[config.mk]
export PLATFORM = ihp-sg13g2
export DESIGN_NAME = answer_judge
export DESIGN_NICKNAME = d
export VERILOG_FILES = /design/src/rtl/answer_judge.sv
export SDC_FILE = /design/constraint.sdc
export NUM_CORES = 1
export LEC_CHECK = 0
export BUFFER_PORTS_ARGS = -buffer_cell sg13g2_buf_1
export CAP_MARGIN = 5
export CELL_PAD_IN_SITES_DETAIL_PLACEMENT = 0
export CELL_PAD_IN_SITES_GLOBAL_PLACEMENT = 2
export CORE_ASPECT_RATIO = 2
export CORE_MARGIN = 22
export CORE_UTILIZATION = 42
export DETAILED_ROUTE_END_ITERATION = 12
export MAX_ROUTING_LAYER = Metal4
export PLACE_DENSITY = 0.95
export SYNTH_ARGS = -nofsm -noshare
export SYNTH_HDL_FRONTEND = slang
export SYNTH_SLANG_ARGS = --single-unit
[constraint.sdc]
create_clock -name CLK -period 4.4 [get_ports CLK]
set_input_delay 0.88 -clock CLK [delete_from_list [all_inputs] [get_ports CLK]]
set_output_delay 0.88 -clock CLK [all_outputs]
set_load 0.02 [all_outputs]
[src/rtl/answer_judge.sv]
// rtl/answer_judge.sv - factorization answer judge, checks d1*d2*d3 == N with a timeout (optional streak counter: STREAK_EN)
module answer_judge #(
  parameter int TIME_LIMIT = 500000000,
  parameter int TW         = 32
) (
  input  logic        CLK,
  input  logic        RST,
  input  logic [3:0]  STATE,
  input  logic [23:0] QUESTION,
  input  logic        DEC,
  input  logic [3:0]  COUNT1_OUT,
  input  logic [3:0]  COUNT2_OUT,
  input  logic [3:0]  COUNT3_OUT,
  output logic [1:0]  RESULT,
  output logic        RES_VALID,
  output logic        BUSY,
  output logic [3:0]  STREAK
);

  localparam logic [3:0]    ST_INPUT    = 4'b0100;
  localparam logic [1:0]    RES_CORRECT = 2'b01;
  localparam logic [1:0]    RES_WRONG   = 2'b10;
  localparam logic [1:0]    RES_TIMEOUT = 2'b11;
  localparam logic [TW-1:0] LIMIT_LAST  = TW'(TIME_LIMIT - 1);
  // Parking value once the timeout has fired, so it fires only once per INPUT stay
  localparam logic [TW-1:0] LIMIT_DONE  = TW'(TIME_LIMIT);

  typedef enum logic [2:0] {S_IDLE, S_WAIT, S_MUL1, S_MUL2, S_CMP} state_t;

  state_t        state_q, state_d;
  logic [3:0]    d1_q, d2_q, d3_q;
  logic [3:0]    q_h, q_t, q_o;
  logic [9:0]    prod_q;
  logic [TW-1:0] timer_q;
  logic [9:0]    n_val;
  logic          in_input;
  logic          timeout_fire;
  logic          verdict_ok;
  logic          unused_question;

  assign unused_question = ^QUESTION[11:0];
  assign in_input        = (STATE == ST_INPUT);
  assign BUSY            = (state_q != S_IDLE);

  // A pending decide on the same edge takes precedence over the timeout
  assign timeout_fire = in_input && (state_q == S_IDLE) && !DEC && (timer_q == LIMIT_LAST);

  // Target number from the captured BCD digits; invalid nibbles are rejected separately
  assign n_val = 10'(q_h) * 10'd100 + 10'(q_t) * 10'd10 + 10'(q_o);

  assign verdict_ok = (q_h <= 4'd9) && (q_t <= 4'd9) && (q_o <= 4'd9) &&
                      (d1_q != 4'd0) && (d2_q != 4'd0) && (d3_q != 4'd0) &&
                      (n_val != 10'd0) && (prod_q == n_val);

  // FSM state register
  always_ff @(posedge CLK) begin
    if (RST) state_q <= S_IDLE;
    else     state_q <= state_d;
  end

  // Next-state logic; leaving INPUT mid-judgment aborts silently
  always_comb begin
    state_d = state_q;
    case (state_q)
      S_IDLE:  if (in_input && DEC) state_d = S_WAIT;
      S_WAIT:  state_d = in_input ? S_MUL1 : S_IDLE;
      S_MUL1:  state_d = in_input ? S_MUL2 : S_IDLE;
      S_MUL2:  state_d = in_input ? S_CMP  : S_IDLE;
      S_CMP:   state_d = S_IDLE;
      default: state_d = S_IDLE;
    endcase
  end

  // Operand capture, sequential multiply, verdict and timeout timer
  always_ff @(posedge CLK) begin
    if (RST) begin
      d1_q      <= 4'd0;
      d2_q      <= 4'd0;
      d3_q      <= 4'd0;
      q_h       <= 4'd0;
      q_t       <= 4'd0;
      q_o       <= 4'd0;
      prod_q    <= 10'd0;
      timer_q   <= '0;
      RESULT    <= 2'b00;
      RES_VALID <= 1'b0;
    end else begin
      RES_VALID <= 1'b0;
      if (state_q == S_WAIT) begin
        d1_q <= COUNT1_OUT;
        d2_q <= COUNT2_OUT;
        d3_q <= COUNT3_OUT;
        q_h  <= QUESTION[23:20];
        q_t  <= QUESTION[19:16];
        q_o  <= QUESTION[15:12];
      end
      if (state_q == S_MUL1) prod_q <= 10'(8'(d1_q) * 8'(d2_q));
      if (state_q == S_MUL2) prod_q <= prod_q * 10'(d3_q);
      if (state_q == S_CMP) begin
        RESULT    <= verdict_ok ? RES_CORRECT : RES_WRONG;
        RES_VALID <= 1'b1;
      end
      if (!in_input) begin
        timer_q <= '0;
      end else if (state_q == S_IDLE) begin
        if (DEC) begin
          timer_q <= '0;
        end else if (timeout_fire) begin
          timer_q   <= LIMIT_DONE;
          RESULT    <= RES_TIMEOUT;
          RES_VALID <= 1'b1;
        end else if (timer_q < LIMIT_LAST) begin
          timer_q <= timer_q + 1'b1;
        end
      end
    end
  end

`ifdef STREAK_EN
  logic [3:0] streak_q;
  assign STREAK = streak_q;

  // Consecutive-correct counter, saturating at 9, cleared by any miss
  always_ff @(posedge CLK) begin
    if (RST) begin
      streak_q <= 4'd0;
    end else if (state_q == S_CMP) begin
      if (!verdict_ok)             streak_q <= 4'd0;
      else if (streak_q < 4'd9)    streak_q <= streak_q + 4'd1;
    end else if (timeout_fire) begin
      streak_q <= 4'd0;
    end
  end
`else
  assign STREAK = 4'b0;
`endif

endmodule

==> results.toml, run 1 <==
[finish]
instances_no_fill = 1021
seq_area_um2 = 3527
layout_commonest_cell = "nand2_1"
postLayoutCellArea_um2 = 12960
nets = 1058
most-common-layout-cells = "nand2_1 (133), buf_1 (92), nor2_1 (91)"
antenna_cells = 0
area_delta_synth_final_pct = 10.75
multi_input_area_um2 = 7250
drive_gt1_share_pct = 2.155
nFillCells = 1789

[global_routing]
antenna_found_initial = 0
grtUsageTotal_pct = 10.02
grt_max_degree = 17
grt_overflow = 0
grt_pass1_vias = 5771
grt_pass1_wl_um = 37220

[placed_design]
port_buffers = 34
routabilityCongestion = 0.6061
dp_hpwl_um = 19100
placedInstanceArea_um2 = 12170
placed_cells = 996
pre_cts_slack_ns = 1.534

[clock_tree]
holdBufCountCts = 0
clockBufferDepth = 2
cts_setup_buffers = 0
htree_num_levels = 4
clkSinkCount = 72
cts_tree = "done"
cts_resized = 0
cts.reportedPaths.clkPinSlew_ns = 0.03
clk_latency_ns = 0.30
cts_buffers = 17
cts-root-buf = "buf_8"

[setup_path]
crit_type = "reg -> reg"
r2r_setup_slack_ns = 1.82
crit_fanout = 8
critPathRequiredTime_ns = 4.56
arrival_ns = 2.74
cp-end-kind = "flip-flop"
crit_path_start_kind = "flip-flop"

[sta]
period_minus_slack_ns = 2.581
maxSlewHeadroom_pct = 83.91
fin_setup_tns_ns = 0
drv_fanout = 1
fin_skew_ns = 0.008247
setup-violations-final = 0
rsz0062_at_grt = "no"
setup_slack_ns = 1.819
post-route-period-util_pct = 58.66
max_slew.worst_pin.slew_ns = 0.4034
drv_slew = 0
fmax_mhz = 387.4
hold_viol_final = 0

[synth]
synth_area_um2 = 11700
synth-seq-cells = 72
syn_area_per_cell_um2 = 12.76
synthCells = 917
yosys_warnings = 1
synth_cell_types = 35
ys_seq_area_share_pct = 30.15
synth_ff_type = "dfrbpq_1"

[die]
io_pins = 51
start_util_pct = 42.46
core.rowCount = 62
dieWidth_um = 162.0
dieArea_um2 = 45380
die_h_um = 280.1
coreArea_um2 = 27560
taps = 0

[route]
dr.pass1.iters = 5
viasPerCell = 6.090
antenna_left = 0
routed_wl_um = 23530
wl_per_cell_um = 23.05
wl_metal3_um = 7664
wl_metal2_um = 14430
vias = 6218
first_iter_violations = 424
drc = 0
metal4WireLength_um = 1434

[job]
cap_violations = 0

[power_and_ir_drop]
vdd_drop_max_mv = 2.552
power_density_nw_per_um2 = 132.7
leakagePower_nw = 938.6

[run_status]
violations = "fanout limit"
status = "complete, but fails checks"

[min_path]
hold_class = "reg -> reg"
==> layout make-up <==
type / instances / share of cell area [%]
Clock buffer: 17 / 5.783
Tie cell: 76 / 4.257
Multi-Input combinational cell: 725 / 55.95
Clock inverter: 8 / 0.3360
Timing Repair Buffer: 92 / 5.153
Inverter: 31 / 1.302
Sequential cell: 72 / 27.22
==> final timing paths <==
kind                      to        from  depth (start not counted)
setup / recovery   RESULT[1]      q_t[1]                         13
hold reg to reg   timer_q[7]  timer_q[7]                          2
hold / removal    timer_q[7]  timer_q[7]                          2
setup reg to reg   RESULT[1]      q_t[1]                         13
==> metrics by stage <==
| stage | util [%] | hold slack (ns) | power, W |
|---|---|---|---|
| detailed placement | 44.14 | 0.2827 | 0.0009385 |
| finish | 47.02 | 0.2913 | 0.001719 |
| floorplan | - | 0.2646 | 0.0009267 |
| global placement | 44.14 | 0.2762 | 0.0009386 |
| CTS | 47.02 | 0.2903 | 0.001734 |
| global route | 47.02 | 0.3021 | 0.001767 |
==> sequential cells by signal, indices dropped and copies added (netlist names), 2 cells and up <==
register / cells
timer_q: 32
prod_q: 10
d1_q: 4
d2_q: 4
d3_q: 4
q_h: 4
q_o: 4
q_t: 4
state_q: 3
RESULT: 2
==> where the power goes <==
| part | internal [W] | switching, W |
|---|---|---|
| Sequential | 0.000888 | 0.00000154 |
| Clock | 0.000549 | 0.000238 |
| Combinational | 0.0000135 | 0.0000281 |
==> layer usage <==
metal,vias up,share of wire (%),GRT usage (%)
Metal5,-,0,-
Metal4,0,6.1,0.2723
Metal3,200,33,8.040
Metal1,3269,-,-
Metal2,2749,61,22.36
==> cell families (layout without fill, tap and decap cells) <==
| family | after synthesis | after routing | share of synthesized area, % |
|---|---|---|---|
| AO/OA/AOI/OAI | 184 | 184 | 15.92 |
| XOR/XNOR | 106 | 106 | 13.15 |
| buffers and inverters | 118 | 148 | 7.769 |
| flip-flops | 72 | 72 | 30.15 |
| multiplexers | 12 | 12 | 1.861 |
| other | 2 | 76 | 0.1241 |
| AND/OR/NAND/NOR | 423 | 423 | 31.03 |
==> cells in the mapped netlist, types with 9 or more instances <==
| cell type | number | area share (%) |
|---|---|---|
| a21o_1 | 16 | 1.7 |
| nor2_1 | 91 | 5.6 |
| inv_1 | 31 | 1.4 |
| nor4_1 | 12 | 1.1 |
| nor2b_1 | 14 | 1.1 |
| a221oi_1 | 20 | 2.5 |
| a22oi_1 | 12 | 1.1 |
| nand2b_1 | 12 | 0.93 |
| xor2_1 | 30 | 3.7 |
| nand3b_1 | 9 | 0.98 |
| xnor2_1 | 76 | 9.4 |
| nand2_1 | 133 | 8.2 |
| a21oi_1 | 77 | 6.0 |
| o21ai_1 | 58 | 4.5 |
| mux2_1 | 12 | 1.9 |
| or2_1 | 23 | 1.8 |
| dfrbpq_1 | 72 | 30 |
| and2_1 | 24 | 1.9 |
| buf_2 | 18 | 1.4 |
| buf_1 | 64 | 4.0 |
| nand3_1 | 33 | 2.6 |
| nor3_1 | 34 | 2.6 |
| nand4_1 | 19 | 1.8 |
==> critical path, stage by stage (launching register included) <==
cell      delay (ns)
dfrbpq_1        0.20
buf_1           0.16
buf_1           0.21
nand2_1         0.23
and3_1          0.18
nor3_1          0.18
a221oi_1        0.12
a221oi_1        0.25
and4_1          0.28
nor4_2          0.07
nor3_1          0.11
o21ai_1         0.16
xor2_1          0.14
a221oi_1        0.15
(Power assumes the default switching activity.)
==> run 2, diff against run 1 <==
- CORE_UTILIZATION: 42 -> 39
- PLACE_DENSITY: 0.95 -> 0.91
- clock period: 4.4 -> 2.55 ns (I/O delays scaled with it)
==> results.toml, run 2 (synthesis gave the netlist of run 1 again) <==
[setup_path]
critPathMostFrequentCell = "a221oi_1"
rr_worst_depth = 11
arrival_ns = 2.50
r2r_setup_slack_ns = 0.21
crit_chain = "xor2_1 -> a21oi_2 -> nor3_1 -> a221oi_1 -> a221oi_1 -> and4_1 -> nor4_2 -> nor3_1 -> o21ai_1 -> xor2_1 -> a221oi_1"
critical-path-top-delay-family = "compound AO/OA/AOI/OAI gates"
crit_type = "reg -> reg"
critPathRequiredTime_ns = 2.71
crit_path_start_kind = "flip-flop"
cp.depth = 11
crit_path_top_delay_cell = "xor2_1"
cp-endpoint = "RESULT[1]"
crit_start = "q_t[0]"
cp-end-kind = "flip-flop"
cpPeakStageDelay_ns = 0.35
crit_fanout = 8
rr_startpoint = "q_t[0]"
crit_buf_inv = 0
timing.rr.end = "RESULT[1]"

[finish]
multi_input_area_um2 = 7250
nets = 1077
largest_reg_flops = 32
layout_commonest_cell = "nand2_1"
most-common-layout-cells = "nand2_1 (133), buf_1 (110), nor2_1 (91)"
area_delta_synth_final_pct = 11.94
top_register = "timer_q"
antenna_cells = 0
seq_area_um2 = 3527
drive_gt1_share_pct = 2.212
nFillCells = 1986
reg_top3 = "timer_q x32, prod_q x10"

[sta]
post-route-period-util_pct = 91.64
rsz0062_at_grt = "no"
max_slew.worst_pin.slew_ns = 0.3838
fmax_mhz = 427.9
period_minus_slack_ns = 2.337
drv_fanout = 1
hold_viol_final = 0
fin_skew_ns = 0.005929
setup-violations-final = 0
fin_setup_tns_ns = 0
maxSlewHeadroom_pct = 84.69
drv_slew = 0
fin_hold_ws_ns = 0.2831

[route]
antenna_left = 0
first_iter_violations = 350
metal4WireLength_um = 1101
wl_per_cell_um = 23.58
drc = 0
vias = 6204
viasPerCell = 5.965
wl_metal3_um = 7717
dr.pass1.iters = 4
wl_metal2_um = 15710
routed_wl_um = 24520

[job]
cap_violations = 0

[clock_tree]
htree_num_levels = 4
cts_tree = "done"
cts.reportedPaths.clkPinSlew_ns = 0.03
cts_buffers = 17
cts-root-buf = "buf_8"
holdBufCountCts = 0
clkSinkCount = 72
cts_resized = 0
clk_latency_ns = 0.30
clockBufferDepth = 2

[global_routing]
grtUsageTotal_pct = 9.618
grt_overflow = 0
grt_max_degree = 17
grt_pass1_vias = 5709
antenna_found_initial = 0
grt_pass1_wl_um = 38310

[power_and_ir_drop]
leakagePower_nw = 1051
power_density_nw_per_um2 = 226.0
finalPower_w = 0.002961
vdd_drop_max_mv = 5.986

[die]
core.rowCount = 64
dieArea_um2 = 48110
coreArea_um2 = 29610
die_h_um = 289.0
dieWidth_um = 166.5
io_pins = 51
taps = 0
start_util_pct = 39.52

[placed_design]
routabilityCongestion = 0.6060
dp_hpwl_um = 20210
port_buffers = 34

[run_status]
status = "complete, but fails checks"
violations = "fanout limit"

[min_path]
hp-start = "timer_q[7]"
hold_class = "reg -> reg"
run 2: cell count changes in the layout (fill, tap and decap cells not counted):
cell	previous run	this run
buf_2	0	1
buf_1	92	110
run 2: what timing repair did:
| action | CTS | global route |
|---|---|---|
| hold endpoints to repair | 0 | 0 |
| setup buffers | 0 | 2 |
| endpoints found under the setup margin | 0 | 1 |
run 2: area by class of cell:
cell class                      instances  area share, %
Clock buffer                           17          5.721
Clock inverter                          8         0.3325
Multi-Input combinational cell        725          55.35
Inverter                               31          1.288
Timing Repair Buffer                  111          6.164
Tie cell                               76          4.211
Sequential cell                        72          26.93
run 2: through the flow:
stage	utilization [%]	instance area, µm²	setup WS, ns	cells
final	44.23	13100	0.2131	1040
after global routing	44.23	13100	0.009221	1040
after CTS	44.18	13080	0.2235	1038
after global placement	41.50	12290	0.2781	1013
after detailed placement	41.50	12290	0.2506	1013
after floorplan	-	12240	0.5418	991
run 2: worst min-delay path by stage:
stage                 endpoint  slack (ns)  depth (start not counted)
finish              timer_q[7]        0.28                          2
global route        timer_q[7]        0.29                          2
CTS                 timer_q[7]        0.28                          2
detailed placement  timer_q[7]        0.28                          2
global placement    timer_q[7]        0.28                          2
floorplan           timer_q[7]        0.26                          2
run 2: worst register-to-register path: stages, from the launching register on:
cell and delay (ns):
dfrbpq_1 0.27, xor2_1 0.35, a21oi_2 0.17, nor3_1 0.19
a221oi_1 0.12, a221oi_1 0.22, and4_1 0.27, nor4_2 0.07
nor3_1 0.12, o21ai_1 0.15, xor2_1 0.13, a221oi_1 0.14
run 2: metal layers:
metal	vias up	GRT usage [%]	share of wire (%)
Metal4	0	0.3165	4.5
Metal3	157	7.406	31
Metal5	-	-	0
Metal1	3317	-	-
Metal2	2730	21.80	64
run 2: power by group:
part	total, W	switching (W)	internal (W)
clock network	0.00135	0.000404	0.000947
registers	0.00154	0.00000294	0.00153
logic	0.0000723	0.0000486	0.0000236
total	0.00296	0.000456	0.00250
==> run 3, diff against run 2 <==
- CORE_UTILIZATION: 39 -> 42
- PLACE_DENSITY: 0.91 -> 0.95
- clock period: 2.55 -> 2.9 ns (I/O delays scaled with it)
==> results.toml, run 3 (synthesis gave the netlist of run 1 again) <==
[clock_tree]
clk_latency_ns = 0.30
holdBufCountCts = 0
cts_setup_buffers = 0
htree_num_levels = 4
cts_tree = "done"
clockBufferDepth = 2
cts_resized = 0
cts.reportedPaths.clkPinSlew_ns = 0.03
cts_buffers = 17
clkSinkCount = 72
cts-root-buf = "buf_8"

[finish]
antenna_cells = 0
drive_gt1_share_pct = 2.155
top_register = "timer_q"
layout_commonest_cell = "nand2_1"
reg_top3 = "timer_q x32, prod_q x10"
most-common-layout-cells = "nand2_1 (133), buf_1 (92), nor2_1 (91)"
largest_reg_flops = 32
postLayoutCellArea_um2 = 12960
instances_no_fill = 1021
area_delta_synth_final_pct = 10.75
nets = 1058

[min_path]
whs_path_depth = 2
hold_class = "reg -> reg"
min_to = "timer_q[7]"
hp-start = "timer_q[7]"

[sta]
maxSlewHeadroom_pct = 84.62
drv_slew = 0
rsz0062_at_grt = "no"
drv_fanout = 1
hold_viol_final = 0
post-route-period-util_pct = 85.89
fin_skew_ns = 0.01480
fin_setup_tns_ns = 0
fmax_mhz = 401.5
max_slew.worst_pin.slew_ns = 0.3856
period_minus_slack_ns = 2.491
setup-violations-final = 0

[route]
dr.pass1.iters = 4
viasPerCell = 6.076
routed_wl_um = 24140
first_iter_violations = 382
vias = 6204
drc = 0
wl_per_cell_um = 23.65
antenna_left = 0

[setup_path]
r2r_setup_slack_ns = 0.41
arrival_ns = 2.65
timing.rr.end = "RESULT[1]"
crit_path_start_kind = "flip-flop"
rr_startpoint = "q_t[2]"
critPathRequiredTime_ns = 3.06
crit_fanout = 8
cp-end-kind = "flip-flop"
crit_type = "reg -> reg"
rr_worst_depth = 12

[power_and_ir_drop]
power_density_nw_per_um2 = 201.8
leakagePower_nw = 945.3
vdd_drop_max_mv = 14.99

[die]
io_pins = 51
dieArea_um2 = 45380
taps = 0
coreArea_um2 = 27560
core.rowCount = 62
start_util_pct = 42.46
die_h_um = 280.1
dieWidth_um = 162.0

[placed_design]
dp_hpwl_um = 19400
routabilityCongestion = 0.6088
placedInstanceArea_um2 = 12170
port_buffers = 34
placed_cells = 996

[global_routing]
grt_max_degree = 17
antenna_found_initial = 0
grt_pass1_vias = 5836
grtUsageTotal_pct = 10.31
grt_overflow = 0
grt_pass1_wl_um = 38150

[run_status]
violations = "fanout limit"
status = "complete, but fails checks"

[job]
cap_violations = 0
-- run 3: cell count changes in the layout (fill, tap and decap cells not counted), sizes merged --
cell	change
buf	-19
-- run 3: worst max path at each step --
stage,depth (start not counted),slack (ns),startpoint,end
global route,12,0.18,q_t[2],RESULT[1]
finish,12,0.41,q_t[2],RESULT[1]
global placement,13,0.40,STATE[2],timer_q[21]
detailed placement,13,0.37,STATE[2],timer_q[21]
floorplan,13,0.83,STATE[2],timer_q[21]
CTS,12,0.43,q_t[2],RESULT[1]
-- run 3: stage by stage --
stage	setup slack [ns]	hold slack (ns)	util [%]	total power (W)
after floorplan	0.8339	0.2646	-	0.001406
after global placement	0.3961	0.2768	44.14	0.001424
after detailed placement	0.3706	0.2773	44.14	0.001424
after CTS	0.4280	0.2852	47.02	0.002638
after global routing	0.1797	0.3058	47.02	0.002690
final	0.4093	0.2867	47.02	0.002615
-- run 3: per-layer routing --
layer / global-route usage, % / part of all wire [%] / wire length (µm) / up-vias
Metal1: - / - / - / 3265
Metal2: 22.94 / 62 / 14940 / 2758
Metal3: 8.186 / 32 / 7820 / 181
Metal4: 0.4741 / 5.7 / 1379 / 0
Metal5: - / 0 / 0 / -
-- run 3: final cells by class --
type                    instances  area (µm²)
inverters                      31       168.7
clock buffers                  17       749.3
multi-input cells             725        7250
flip-flops and latches         72        3527
repair buffers                 92       667.7
clock inverters                 8       43.55
fillers                      1771       14600
tie cells                      76       551.6
-- run 3: power breakdown --
group          internal, W  total [W]  switching [W]
clock network     0.000834    0.00120       0.000368
logic            0.0000203  0.0000629      0.0000424
registers          0.00135    0.00135     0.00000261
total              0.00220    0.00262       0.000413
-- run 3: worst max-delay path, cell delays in order (launching register included) --
cell	delay, ns
dfrbpq_1	0.24
buf_1	0.20
xor2_1	0.31
a21oi_2	0.17
nor3_1	0.20
a221oi_1	0.12
a221oi_1	0.24
and4_1	0.27
nor4_2	0.07
nor3_1	0.11
o21ai_1	0.14
xor2_1	0.13
a221oi_1	0.14
